--- config.mk ---
export PLATFORM = ihp-sg13g2
export DESIGN_NAME = demux_lanes
export DESIGN_NICKNAME = d
export VERILOG_FILES = /design/src/rtl/demux_lanes.sv
export SDC_FILE = /design/constraint.sdc
export NUM_CORES = 1
export LEC_CHECK = 0
export BUFFER_PORTS_ARGS = -buffer_cell sg13g2_buf_2
export CAP_MARGIN = 20
export CORE_UTILIZATION = 55
export DETAILED_ROUTE_END_ITERATION = 10
export PLACE_DENSITY = 0.76
export REMOVE_ABC_BUFFERS = 1
export SYNTH_ARGS = -nofsm -noshare
export SYNTH_HDL_FRONTEND = slang
export SYNTH_SLANG_ARGS = --single-unit
--- constraint.sdc ---
create_clock -name clk8f -period 2 [get_ports clk8f]
set_input_delay 0.1 -clock clk8f [delete_from_list [all_inputs] [get_ports clk8f]]
set_output_delay 0.1 -clock clk8f [all_outputs]
set_load 0.005 [all_outputs]
--- src/rtl/demux_lanes.sv ---
// demux_lanes: receive-side two-lane demultiplexer.
// Steers each valid word of the 2f byte stream to lane 0 or lane 1 through a
// small per-lane holding FIFO. Runs on clk8f with an internally derived
// word-rate strobe (one edge in four).
module demux_lanes #(
    parameter int DATA_W = 8,
    parameter int DEPTH  = 4
) (
    input  logic              clk8f,
    input  logic              reset,
    input  logic [DATA_W-1:0] data_in_c,
    input  logic              valid_in_c,
    input  logic              lane_in_c,
    input  logic              pause_0,
    input  logic              pause_1,
    output logic [DATA_W-1:0] data_out_0_c,
    output logic              valid_out_0_c,
    output logic [DATA_W-1:0] data_out_1_c,
    output logic              valid_out_1_c,
    output logic              overflow_0,
    output logic              overflow_1
);

    localparam int PTR_W = $clog2(DEPTH);
    localparam logic [PTR_W:0]   CNT_ONE  = 1;
    localparam logic [PTR_W:0]   CNT_FULL = DEPTH[PTR_W:0];
    localparam logic [PTR_W-1:0] PTR_ONE  = 1;

    typedef enum logic [1:0] {
        S_RESET = 2'd0,
        S_WAIT  = 2'd1,
        S_RUN   = 2'd2
    } state_t;

    state_t            r_state;
    state_t            w_state_next;
    logic [1:0]        r_phase;
    logic              w_strobe;
    logic              w_active;

    // Per-lane storage and bookkeeping, index 0 = lane 0, index 1 = lane 1.
    logic [DATA_W-1:0] r_mem [2][DEPTH];
    logic [PTR_W-1:0]  r_wr_ptr [2];
    logic [PTR_W-1:0]  r_rd_ptr [2];
    logic [PTR_W:0]    r_count [2];
    logic [DATA_W-1:0] r_data_out [2];
    logic [1:0]        r_valid_out;
    logic [1:0]        r_overflow;

    logic [1:0]        w_hit;
    logic [1:0]        w_pause;
    logic [1:0]        w_full;
    logic [1:0]        w_empty;
    logic [1:0]        w_push;
    logic [1:0]        w_pop;
    logic [1:0]        w_drop;

    assign w_strobe = (r_phase == 2'd3);
    assign w_active = w_strobe && (r_state != S_RESET);
    assign w_hit    = {valid_in_c & lane_in_c, valid_in_c & ~lane_in_c};
    assign w_pause  = {pause_1, pause_0};

    // State register; reset is synchronous so it is just another branch here.
    // NOTE: sequential state always uses <= so every flop samples pre-edge values.
    always_ff @(posedge clk8f) begin
        if (!reset) begin
            r_state <= S_RESET;
        end else begin
            r_state <= w_state_next;
        end
    end

    // Next-state logic: leave RESET immediately, arm RUN on the first strobe.
    // NOTE: the default assignment first keeps this block free of latches.
    always_comb begin
        w_state_next = r_state;
        case (r_state)
            S_RESET: w_state_next = S_WAIT;
            S_WAIT:  if (w_strobe) w_state_next = S_RUN;
            S_RUN:   w_state_next = S_RUN;
            default: w_state_next = S_RESET;
        endcase
    end

    // Phase counter: counts every edge with reset released, strobe at phase 3.
    always_ff @(posedge clk8f) begin
        if (!reset) begin
            r_phase <= 2'd0;
        end else begin
            r_phase <= r_phase + 2'd1;
        end
    end

    // Per-lane push/pop decisions; a full lane still accepts when it pops too.
    always_comb begin
        w_full  = '0;
        w_empty = '0;
        w_push  = '0;
        w_pop   = '0;
        w_drop  = '0;
        for (int l = 0; l < 2; l++) begin
            w_full[l]  = (r_count[l] == CNT_FULL);
            w_empty[l] = (r_count[l] == '0);
            w_pop[l]   = w_active && !w_empty[l] && !w_pause[l];
            w_push[l]  = w_active && w_hit[l] && (!w_full[l] || w_pop[l]);
            w_drop[l]  = w_active && w_hit[l] && w_full[l] && !w_pop[l];
        end
    end

    // FIFO storage write; a simultaneous pop reads the old head on this edge.
    // NOTE: the data array is not reset; pointers and counts define its contents.
    always_ff @(posedge clk8f) begin
        for (int l = 0; l < 2; l++) begin
            if (w_push[l]) begin
                r_mem[l][r_wr_ptr[l]] <= data_in_c;
            end
        end
    end

    // FIFO pointers, occupancy and sticky overflow flags.
    always_ff @(posedge clk8f) begin
        if (!reset) begin
            for (int l = 0; l < 2; l++) begin
                r_wr_ptr[l] <= '0;
                r_rd_ptr[l] <= '0;
                r_count[l]  <= '0;
            end
            r_overflow <= '0;
        end else begin
            for (int l = 0; l < 2; l++) begin
                if (w_push[l]) r_wr_ptr[l] <= r_wr_ptr[l] + PTR_ONE;
                if (w_pop[l])  r_rd_ptr[l] <= r_rd_ptr[l] + PTR_ONE;
                case ({w_push[l], w_pop[l]})
                    2'b10:   r_count[l] <= r_count[l] + CNT_ONE;
                    2'b01:   r_count[l] <= r_count[l] - CNT_ONE;
                    default: r_count[l] <= r_count[l];
                endcase
                if (w_drop[l]) r_overflow[l] <= 1'b1;
            end
        end
    end

    // Output registers: refreshed only on strobe edges, zero when nothing pops.
    always_ff @(posedge clk8f) begin
        if (!reset) begin
            for (int l = 0; l < 2; l++) begin
                r_data_out[l] <= '0;
            end
            r_valid_out <= '0;
        end else if (w_active) begin
            for (int l = 0; l < 2; l++) begin
                if (w_pop[l]) begin
                    r_data_out[l]  <= r_mem[l][r_rd_ptr[l]];
                    r_valid_out[l] <= 1'b1;
                end else begin
                    r_data_out[l]  <= '0;
                    r_valid_out[l] <= 1'b0;
                end
            end
        end
    end

    assign data_out_0_c  = r_data_out[0];
    assign valid_out_0_c = r_valid_out[0];
    assign data_out_1_c  = r_data_out[1];
    assign valid_out_1_c = r_valid_out[1];
    assign overflow_0    = r_overflow[0];
    assign overflow_1    = r_overflow[1];

endmodule

==> metrics.md, run 1 <==
| Metric | Value |
|---|---|
| Outcome | `finished, violations left` |
| Failing checks | `max-fanout violations` |
| Post-CTS Setup Inserts | `0` |
| Post-route cell area | `a little over 10,000 sq um` |
| Register area share after synthesis | `a little under three fifths` |
| Wire length on Metal2 | `around 7 mm` |
| Gr ovfl total | `0` |
| Placed instance count | `~500` |
| Post-synthesis cell type count | `35` |
| Fin nets | `~540` |
| Die area | `between 20,000 and 30,000 sq um` |
| Vias per std cell | `between 5 and 6` |
| Area of the multi-input gates | `3320 sq um` |
| Final worst slack | `approximately 0.44 ns` |
| Core Area | `about 16,000 sq um` |
| Crit path max fanout | `8` |
| PwrDens | `between 400 and 500 nW/um^2` |
| Clock-pin slew on the worst setup and hold paths | `0.04 ns` |
| Fin crit share | `approximately four fifths` |
| Chip Width | `~160 um` |
| Register Area | `about 5000 sq um` |
| Die height | `161 um` |
| Peak supply drop | `2900 uV` |
| Final setup fails | `0` |
| Crit path cell chain | `and2_1, and3_1, nand4_1, mux2_1` |
| RSZ-0062 raised after global routing | `false` |
| TAP cells | `0` |
| Leakage power | `just over 400 nW` |
| Largest net degree at the start of global routing | `17` |
| Number of max-cap violations | `0` |
| CTS Sinks | `about 100` |
| Mapped cell area | `between 8000 and 9000 sq um` |
| # IOs | `34` |
| Via Count | `between 3,000 and 4,000` |
| DRT antenna net count | `0` |
| Slew @ Worst Pin | `just over 0.7 ns` |
| Final-report hold violation count | `0` |
| DRC violations left | `0` |
| Synth Register Bits | `~100` |
| Metal4 Routed Length | `between 300 and 400 um` |
| Crit. End Element | `flip-flop` |
| RD Place Congestion | `roughly 0.47` |
| Worst EP required | `approximately 2.2 ns` |
| CTS Root Cell | `buf_4` |
| WL final | `between 10 and 15 mm` |
| TritonCTS clock tree | `done` |
| Placed inst area | `9590 sq um` |
| Pre-CTS WS | `approximately 0.42 ns` |
| Share of post-route cells with drive strength above 1 | `10.9%` |
| CP max stage delay | `between 0.6 and 0.7 ns` |
| Setup TNS | `0 ns` |
| TritonCTS Buffers | `17` |
| First DRT Iteration DRCs | `between 100 and 150` |
| Critical path buffer and inverter count | `0` |
| Initial core utilization | `between 50% and 60%` |
| Arr. time, crit path | `around 1.8 ns` |
| CP startpoint kind | `flip-flop` |
| Total power | `roughly 4.2 mW` |
| Filler instances | `between 700 and 800` |
| Synth warn | `1` |
| Rows | `33` |
| Min cycle time layout | `approximately 1.6 ns` |
| Clk Latency, worst-skew pair | `around 0.34 ns` |
| Routed len/inst | `between 20 and 25 um` |
| First-pass GRT wire length | `~21 mm` |
| Hold Crit Class | `primary input to flip-flop` |
| Fmax | `641 MHz` |
| Net switching power | `~0.6 mW` |
| Pins Over Slew Limit | `0` |
| Initial antenna violation count | `0` |
| Final HPWL DP | `a little under 10 mm` |
| Slowest cell on crit path | `nand4_1` |
| Max Root-Sink Buffers | `2` |
| Sw Ratio | `roughly 14%` |
| Logic pwr share | `4.5%` |
| Vias in the first global route | `~3,300` |
| Cells after Synth | `approximately 380` |
| Synth Area per Inst | `between 20 and 25 sq um` |
| Metal3 Wirelength | `5.64 mm` |
| Crit Path Class | `flip-flop to flip-flop` |
| H-tree levels | `4` |
| Area Growth Syn to Fin | `14.5%` |
| Sequential Power Share | `between 60% and 70%` |
| Final std cells w/o fill | `between 500 and 600` |
| Cts repair resizes | `0` |
| Port Buf Inserts | `33` |
| Max-fanout violation count | `1` |
| CP delay by family, top | `simple AND/OR/NAND/NOR gates` |
| Detailed Routing Iterations Pass 1 | `4` |
| Internal | `between 3 and 4 mW` |
| Worst slew margin | `71.2%` |
| Clock power share | `between 20% and 30%` |
| Final core occ | `~64%` |
| Total track usage | `7.14%` |
| Diodes inserted | `0` |
| Hold Worst Slack | `about 0.02 ns` |
| Worst Skew | `0.00301 ns` |
## area by class of cell
type | instances | area share, %
tie cells | 102 | 7.35
clock inverters | 10 | 0.541
multi-input cells | 230 | 33.0
clock buffers | 17 | 3.89
repair buffers | 56 | 4.83
inverters | 14 | 0.757
flip-flops and latches | 102 | 49.6
## cell usage in the layout, fill, tap and decap left out, drive strengths merged
| cell | count |
|---|---|
| a21o | 15 |
| a21oi | 13 |
| a221oi | 4 |
| a22oi | 8 |
| and2 | 14 |
| and3 | 4 |
| and4 | 2 |
| buf | 71 |
| dfrbpq | 102 |
| dlygate4sd3 | 2 |
| inv | 24 |
| mux2 | 68 |
| mux4 | 16 |
| nand2 | 6 |
| nand2b | 4 |
| nand3 | 11 |
| nand4 | 9 |
| nor2 | 28 |
| nor2b | 1 |
| nor3 | 8 |
| nor4 | 4 |
| o21ai | 6 |
| or2 | 2 |
| or4 | 2 |
| tiehi | 102 |
| xnor2 | 5 |
## logic make-up (layout without fill, tap and decap cells)
logic type / after synthesis / in the layout / synth area share [%]
multiplexers: 84 / 84 / 21.0
other: 1 / 102 / 0.0825
AND/OR/NAND/NOR: 95 / 95 / 10.2
AO/OA/AOI/OAI: 46 / 46 / 5.77
flip-flops: 102 / 102 / 56.8
XOR/XNOR: 5 / 5 / 0.825
buffers and inverters: 51 / 97 / 5.32
## final timing paths
kind,from,endpoint,slack (ns),cells past startpoint
max,r_phase[0],r_mem[0][60],0.44,4
min,data_in_c[6],r_mem[0][38],0.02,2
max reg2reg,r_phase[0],r_mem[0][60],0.44,4
min reg2reg,r_overflow[0],r_overflow[0],0.29,2
## power by group through the flow
stage,clock (mW),sequential [mW],combinational (mW)
final,1.11,2.88,0.188
after global routing,1.21,2.88,0.208
after CTS,1.14,2.88,0.185
after detailed placement,0,2.91,0.183
after global placement,0,2.91,0.179
after floorplan,0,2.90,0.135
## Yosys cell counts (all sizes together)
master,n,share of area [%]
a21o,15,2.2
mux4,16,6.9
dfrbpq,102,57
inv,14,0.87
a21oi,13,1.3
and2,14,1.4
nor2b,1,0.10
nand4,9,1.1
nor2,28,2.4
or4,2,0.33
tiehi,1,0.083
mux2,68,14
a22oi,8,0.99
nor4,4,0.62
nand2,6,0.58
nand3,11,1.1
or2,2,0.21
nand2b,4,0.47
o21ai,6,0.62
and4,2,0.33
buf,37,4.5
xnor2,5,0.83
nor3,8,0.91
a221oi,4,0.66
and3,4,0.58
## state kept, by name, summed over array words and instances, names as in the netlist
register     count
r_state          2
r_valid_out      2
r_data_out      16
r_mem           64
r_rd_ptr         4
r_overflow       2
r_count          6
r_phase          2
r_wr_ptr         4
## metal layers
layer | GRT usage (%) | part of all wire, % | up-vias
Metal1 | - | - | 1652
Metal2 | 17.9 | 54 | 1369
Metal3 | 11.2 | 43 | 53
Metal4 | 0.209 | 2.9 | 0
Metal5 | 0 | 0 | -
## repair_timing
item / 4_1_cts / 5_1_grt
endpoints found under the setup margin: 0 / 0
endpoints found under the hold margin: 3 / 3
hold buffers: 1 / 1
Power figures use the tool's default switching activity.
==> run 2: changes to the inputs <==
--- a/config.mk
+++ b/config.mk
@@ -7,9 +7,9 @@
 export LEC_CHECK = 0
 export BUFFER_PORTS_ARGS = -buffer_cell sg13g2_buf_2
 export CAP_MARGIN = 20
-export CORE_UTILIZATION = 55
+export CORE_UTILIZATION = 54
 export DETAILED_ROUTE_END_ITERATION = 10
-export PLACE_DENSITY = 0.76
+export PLACE_DENSITY = 0.78
 export REMOVE_ABC_BUFFERS = 1
 export SYNTH_ARGS = -nofsm -noshare
 export SYNTH_HDL_FRONTEND = slang
==> constraint.sdc (replaced) <==
create_clock -name clk8f -period 1.4 [get_ports clk8f]
set_input_delay 0.07 -clock clk8f [delete_from_list [all_inputs] [get_ports clk8f]]
set_output_delay 0.07 -clock clk8f [all_outputs]
set_load 0.005 [all_outputs]
==> run 2 against run 1 <==
Against the previous run: the run still ends with max-fanout violations unresolved; worst hold slack improved by 0.0014 ns; routed wire length grew 4.3%; sequential share of layout area decreased by 0.93 points; cell count is 2.8% higher; setup slack worse by 0.29 ns; die area is 1.5% higher; sequential cell count did not move; combinational power up 53%; critical path type unchanged; critical endpoint is now r_mem[0][39]; highest routed layer unchanged.
==> metrics.md, run 2 (synthesis gave the netlist of run 1 again) <==
| Metric | Value |
|---|---|
| WL final | `13.6 mm` |
| Initial antenna violation count | `0` |
| R2R depth | `4` |
| First-pass GRT wire length | `22.3 mm` |
| Final HPWL DP | `about 10 mm` |
| Failing checks | `max-fanout violations` |
| Largest register FFs | `64` |
| Rows | `33` |
| Crit. End Element | `flip-flop` |
| First DRT Iteration DRCs | `153` |
| Core Area | `~16,000 sq um` |
| Crit Path Class | `flip-flop to flip-flop` |
| PwrDens | `~580 nW/um^2` |
| Final-report hold violation count | `0` |
| Slowest cell on crit path | `and4_1` |
| Die height | `163 um` |
| DRT antenna net count | `0` |
| Slew @ Worst Pin | `a little under 0.3 ns` |
| Number of max-cap violations | `0` |
| Final setup fails | `0` |
| Final core occ | `64.7%` |
| Vias in the first global route | `3,400` |
| Critical path buffer and inverter count | `0` |
| Hold EP | `r_count[1][2]` |
| H-tree levels | `4` |
| Leakage power | `around 410 nW` |
| Total track usage | `about 7.5%` |
| TritonCTS clock tree | `done` |
| Fin nets | `~550` |
| Worst EP required | `approximately 1.6 ns` |
| Port Buf Inserts | `33` |
| TAP cells | `0` |
| Max-fanout violation count | `1` |
| Die area | `26,400 sq um` |
| Arr. time, crit path | `around 1.5 ns` |
| DRC violations left | `0` |
| Worst slew margin | `about 88%` |
| Worst hold stages | `3` |
| Clk Latency, worst-skew pair | `approximately 0.34 ns` |
| Total power | `6.00 mW` |
| Chip Width | `around 160 um` |
| Clock-pin slew on the worst setup and hold paths | `approximately 0.040 ns` |
| Crit path cell chain | `and2_1, and3_1, and4_1, mux2_1` |
| Largest net degree at the start of global routing | `17` |
| CTS Root Cell | `buf_4` |
| Post-CTS Setup Inserts | `0` |
| Gr ovfl total | `0` |
| Crit path max fanout | `8` |
| Vias per std cell | `around 5.7` |
| Area Growth Syn to Fin | `16.7%` |
| Hold Path Origin | `pause_1` |
| RD Place Congestion | `0.455` |
| Pins Over Slew Limit | `0` |
| Via Count | `3,127` |
| Post-route cell area | `between 10,000 and 15,000 sq um` |
| Initial core utilization | `a little under three fifths` |
| Hold Crit Class | `primary input to flip-flop` |
| Diodes inserted | `0` |
| Detailed Routing Iterations Pass 1 | `4` |
| Placed inst area | `about 9700 sq um` |
| Share of post-route cells with drive strength above 1 | `about an eighth` |
| CP delay by family, top | `simple AND/OR/NAND/NOR gates` |
| Flop-to-flop setup slack | `~0.15 ns` |
| Outcome | `finished, violations left` |
| Worst Skew | `0.00348 ns` |
| Peak supply drop | `~5200 uV` |
| CTS Sinks | `102` |
| CP startpoint kind | `flip-flop` |
| Min cycle time layout | `roughly 1.3 ns` |
| Setup TNS | `0 ns` |
| Fmax | `798 MHz` |
| CP max stage delay | `between 0.3 and 0.4 ns` |
| Fin crit share | `between 80% and 90%` |
| RR Endpoint | `r_mem[0][39]` |
| Max Root-Sink Buffers | `2` |
| Reg-to-Reg Start | `r_phase[0]` |
| RSZ-0062 raised after global routing | `false` |
| # IOs | `34` |
| Routed len/inst | `approximately 25 um` |
| Highest-count cells in the layout ignoring fill and taps | `102 x dfrbpq_1, 102 x tiehi, 67 x mux2_1, 41 x buf_2, 27 x nor2_1` |
| TritonCTS Buffers | `17` |
-- run 2: cell count changes in the layout (fill, tap and decap cells not counted), sizes merged --
| cell | delta |
|---|---|
| buf | +8 |
| dlygate4sd3 | +7 |
-- run 2: per-layer routing --
layer | global-route usage, % | vias to the layer above | routed length [um]
Metal2 | 19.6 | 1405 | 7790
Metal4 | 0.0347 | 0 | 194
Metal3 | 11.2 | 36 | 5630
Metal1 | - | 1686 | -
Metal5 | 0 | - | 0
-- run 2: report_power, final --
group | internal (mW) | total [mW] | switching, mW
sequential | 4.08 | 4.12 | 0.0390
combinational | 0.155 | 0.287 | 0.132
clock | 0.884 | 1.59 | 0.710
-- run 2: metrics by stage --
step                setup slack (ns)  cells  hold slack [ns]
floorplan                     0.0667    448            0.160
global placement               0.142    510            0.281
detailed placement            0.0963    510            0.284
CTS                            0.129    546          0.00855
global route                  0.0411    546           0.0137
finish                         0.147    546           0.0213
-- run 2: worst max-delay path by stage --
stage	cells after the start	slack (ns)	endpoint	from
2_1_floorplan	4	0.07	r_rd_ptr[0][3]	r_phase[0]
3_3_place_gp	6	0.14	r_mem[0][32]	lane_in_c
3_5_place_dp	6	0.1	r_mem[0][39]	lane_in_c
4_1_cts	7	0.13	r_data_out[1][1]	r_phase[0]
5_1_grt	7	0.04	r_data_out[1][4]	r_phase[0]
6_report	4	0.15	r_mem[0][39]	r_phase[0]
-- run 2: worst register-to-register path, delay by kind of cell (launching register included) --
| kind | cells | stage delay, ns |
|---|---|---|
| and+or+nand+nor | 3 | 0.67 |
| muxes | 1 | 0.22 |
| DFF | 1 | 0.24 |
-- run 2: cell type report --
cell class | instances | area, sq um
sequential | 102 | 5000
clock inverter | 10 | 54.4
inverter | 14 | 76.2
clock buffer | 17 | 392
tie | 102 | 740
timing repair buffer | 71 | 679
fill | 753 | 5610
multi-input combinational | 230 | 3320
-- run 2: what timing repair did --
action | in CTS | in global routing
hold buffers | 9 | 0
setup endpoints to repair | 0 | 2
gates resized for setup | 0 | 1
endpoints found under the hold margin | 55 | 0
==> run 3: changes to the inputs <==
--- a/config.mk
+++ b/config.mk
@@ -5,11 +5,13 @@
 export SDC_FILE = /design/constraint.sdc
 export NUM_CORES = 1
 export LEC_CHECK = 0
+export ABC_AREA = 1
 export BUFFER_PORTS_ARGS = -buffer_cell sg13g2_buf_2
 export CAP_MARGIN = 20
-export CORE_UTILIZATION = 54
+export CORE_UTILIZATION = 45
 export DETAILED_ROUTE_END_ITERATION = 10
-export PLACE_DENSITY = 0.78
+export MAX_ROUTING_LAYER = Metal4
+export PLACE_DENSITY = 0.67
 export REMOVE_ABC_BUFFERS = 1
 export SYNTH_ARGS = -nofsm -noshare
 export SYNTH_HDL_FRONTEND = slang
==> run 3 against run 2 <==
Against the previous run: non-clock buffer count rose by 25; the run still ends with max-fanout violations unresolved; final area rose by 1.2%; synthesized cell count rose by 38%; area after synthesis fell by 2.3%; highest routed layer unchanged.
==> metrics.md, run 3 <==
| Metric | Value |
|---|---|
| Most used flip-flop cell after synthesis | `dfrbpq_1` |
| Max-fanout violation count | `1` |
| Highest-count cells in the layout ignoring fill and taps | `104 x nand2_1, 102 x tiehi, 101 x dfrbpq_1, 76 x o21ai_1, 70 x a21oi_1` |
| First-pass GRT wire length | `between 20 and 25 mm` |
| Xor-xnor portion of the synthesized cell area | `less than 1%` |
| Crit. End Element | `flip-flop` |
| Pins Over Slew Limit | `0` |
| # IOs | `34` |
| First DRT Iteration DRCs | `between 200 and 250` |
| Post-route cell area | `~10,000 sq um` |
| Total power | `6.14 mW` |
| Final-report hold violation count | `0` |
| Slew @ Worst Pin | `about 0.29 ns` |
| Initial core utilization | `~46%` |
| Die height | `between 150 and 200 um` |
| DRT antenna net count | `0` |
| TAP cells | `0` |
| Setup TNS | `0 ns` |
| Vias in the first global route | `about 3,800` |
| Main combinational cell family by area after synthesis | `simple AND/OR/NAND/NOR gates` |
| TritonCTS Buffers | `17` |
| Leakage power | `568 nW` |
| Mapped cell area | `approximately 8600 sq um` |
| Clk Latency, worst-skew pair | `0.34 ns` |
| Outcome | `finished, violations left` |
| Register Area | `5000 sq um` |
| Crit Path Class | `flip-flop to flip-flop` |
| Share of post-route cells with drive strength above 1 | `between 10% and 20%` |
| Cells after Synth | `531` |
| Via Count | `slightly below 4,000` |
| Final worst slack | `roughly 0.11 ns` |
| Failing checks | `max-fanout violations` |
| Vias per std cell | `5.26` |
| Final setup fails | `0` |
| Commonest cells in the synthesized netlist | `104 x nand2_1, 102 x dfrbpq_1, 76 x o21ai_1` |
| Min cycle time layout | `1.29 ns` |
| Worst EP required | `approximately 1.6 ns` |
| CTS Root Cell | `buf_4` |
| Clock-pin slew on the worst setup and hold paths | `about 0.04 ns` |
| Placed instance count | `~700` |
| Diodes inserted | `0` |
| CTS Sinks | `roughly 100` |
| Synth Register Bits | `between 100 and 150` |
| Final HPWL DP | `around 11 mm` |
| R2R depth | `9` |
| Pre-CTS WS | `0.0988 ns` |
| Area Growth Syn to Fin | `20.9%` |
| Max Root-Sink Buffers | `2` |
| Chip Width | `roughly 170 um` |
| Top-count cell post-synth | `nand2_1` |
| TritonCTS clock tree | `done` |
| Port Buf Inserts | `33` |
| Core Area | `around 19,000 sq um` |
| Rows | `36` |
| Final core occ | `a little under three fifths` |
| Metal4 Routed Length | `roughly 290 um` |
| Register area share after synthesis | `about 58%` |
| Total track usage | `a little under a tenth` |
| Mux contribution to synthesized area | `0%` |
| H-tree levels | `4` |
| Die area | `between 20,000 and 30,000 sq um` |
| Fmax | `slightly below 800 MHz` |
| Simple-gate area share of the yosys netlist | `18.7%` |
| Peak supply drop | `between 8000 and 9000 uV` |
| Routed len/inst | `slightly below 20 um` |
| Largest register FFs | `64` |
| Filler instances | `1,053` |
| Hold Crit Class | `primary input to flip-flop` |
| Post-synthesis cell type count | `23` |
| Metal3 Wirelength | `~6.5 mm` |
| Final std cells w/o fill | `~730` |
| Gr ovfl total | `0` |
| RR Endpoint | `r_mem[0][13]` |
| RD Place Congestion | `roughly 0.58` |
| Synth warn | `1` |
| Detailed Routing Iterations Pass 1 | `4` |
| Hold EP | `r_overflow[0]` |
| Initial antenna violation count | `0` |
| Number of max-cap violations | `0` |
| Synth Area per Inst | `16.2 sq um` |
| Hold Worst Slack | `0.121 ns` |
| Worst slew margin | `around nine tenths` |
| Fin crit share | `91.8%` |
| Crit path max fanout | `7` |
| Wire length on Metal2 | `about 7.7 mm` |
| Compound-Gate Fraction of Synth Area | `approximately 16%` |
| Reg-to-Reg Start | `r_phase[1]` |
| Arr. time, crit path | `1.50 ns` |
| Largest net degree at the start of global routing | `17` |
| Area leader, netlist | `dfrbpq_1` |
| Yosys top cell area share | `~58%` |
| Worst hold stages | `6` |
| Ranking of synthesized cells by area | `dfrbpq_1 58%, nand2_1 8.8%, o21ai_1 8.0%` |
| DRC violations left | `0` |
| Fin nets | `between 700 and 800` |
| Most common cell after layout, fill and taps aside | `nand2_1` |
| Area of the multi-input gates | `a little over 3000 sq um` |
| WL final | `roughly 15 mm` |
| PwrDens | `between 500 and 600 nW/um^2` |
| CP startpoint kind | `flip-flop` |
| Worst Skew | `approximately 0.0068 ns` |
| RSZ-0062 raised after global routing | `true` |
| Flop-to-flop setup slack | `approximately 0.11 ns` |
| Hold Path Origin | `valid_in_c` |
| Placed inst area | `9660 sq um` |
[run 3: cell families after synthesis]
logic type      Yosys count
flops                   102
xor+xnor                  3
buf+inv                  69
compound gates          154
simple gates            202
other cells               1
[run 3: timing repair]
action,in CTS,in global routing
hold endpoints to repair,11,0
hold buffers,10,0
setup buffers,0,14
gates resized for setup,0,7
endpoints found under the setup margin,0,39
[run 3: layer usage]
layer   up-vias  track usage [%]  part of all wire [%]
Metal5        -                -                     0
Metal4        0                0                   2.0
Metal3       62             10.8                    45
Metal2     1672             16.8                    53
Metal1     2118                -                     -
[run 3: layout make-up]
class                           count  area share [%]
Sequential cell                   102            48.1
Multi-Input combinational cell    359            29.5
Timing Repair Buffer               96            8.47
Tie cell                          102            7.13
Clock buffer                       17            3.77
Inverter                           47            2.48
Clock inverter                     10           0.524
[run 3: where the power goes]
group / internal (mW) / total [mW] / switching, mW
combinational: 0.152 / 0.378 / 0.226
sequential: 4.12 / 4.18 / 0.0617
clock: 0.884 / 1.59 / 0.700
[run 3: worst max-delay path by stage]
stage / slack [ns] / end / startpoint / cells past startpoint
after floorplan: 0.07 / r_mem[0][40] / r_phase[0] / 8
after global placement: 0.14 / r_mem[0][47] / r_phase[0] / 9
after detailed placement: 0.1 / r_mem[0][42] / r_phase[0] / 9
after CTS: 0.09 / r_mem[0][42] / r_phase[0] / 9
after global routing: -0.01 / r_mem[0][11] / r_state[0] / 9
final: 0.11 / r_mem[0][13] / r_phase[1] / 9
[run 3: critical path, stage by stage (launching register included)]
cell and delay [ns]:
dfrbpq_1 0.19, nand2_2 0.06, nor2_2 0.11, nand3_1 0.15, inv_2 0.08, nand2_2 0.09, nor3_2 0.20, buf_2 0.17
nor2_1 0.04, a21oi_1 0.06
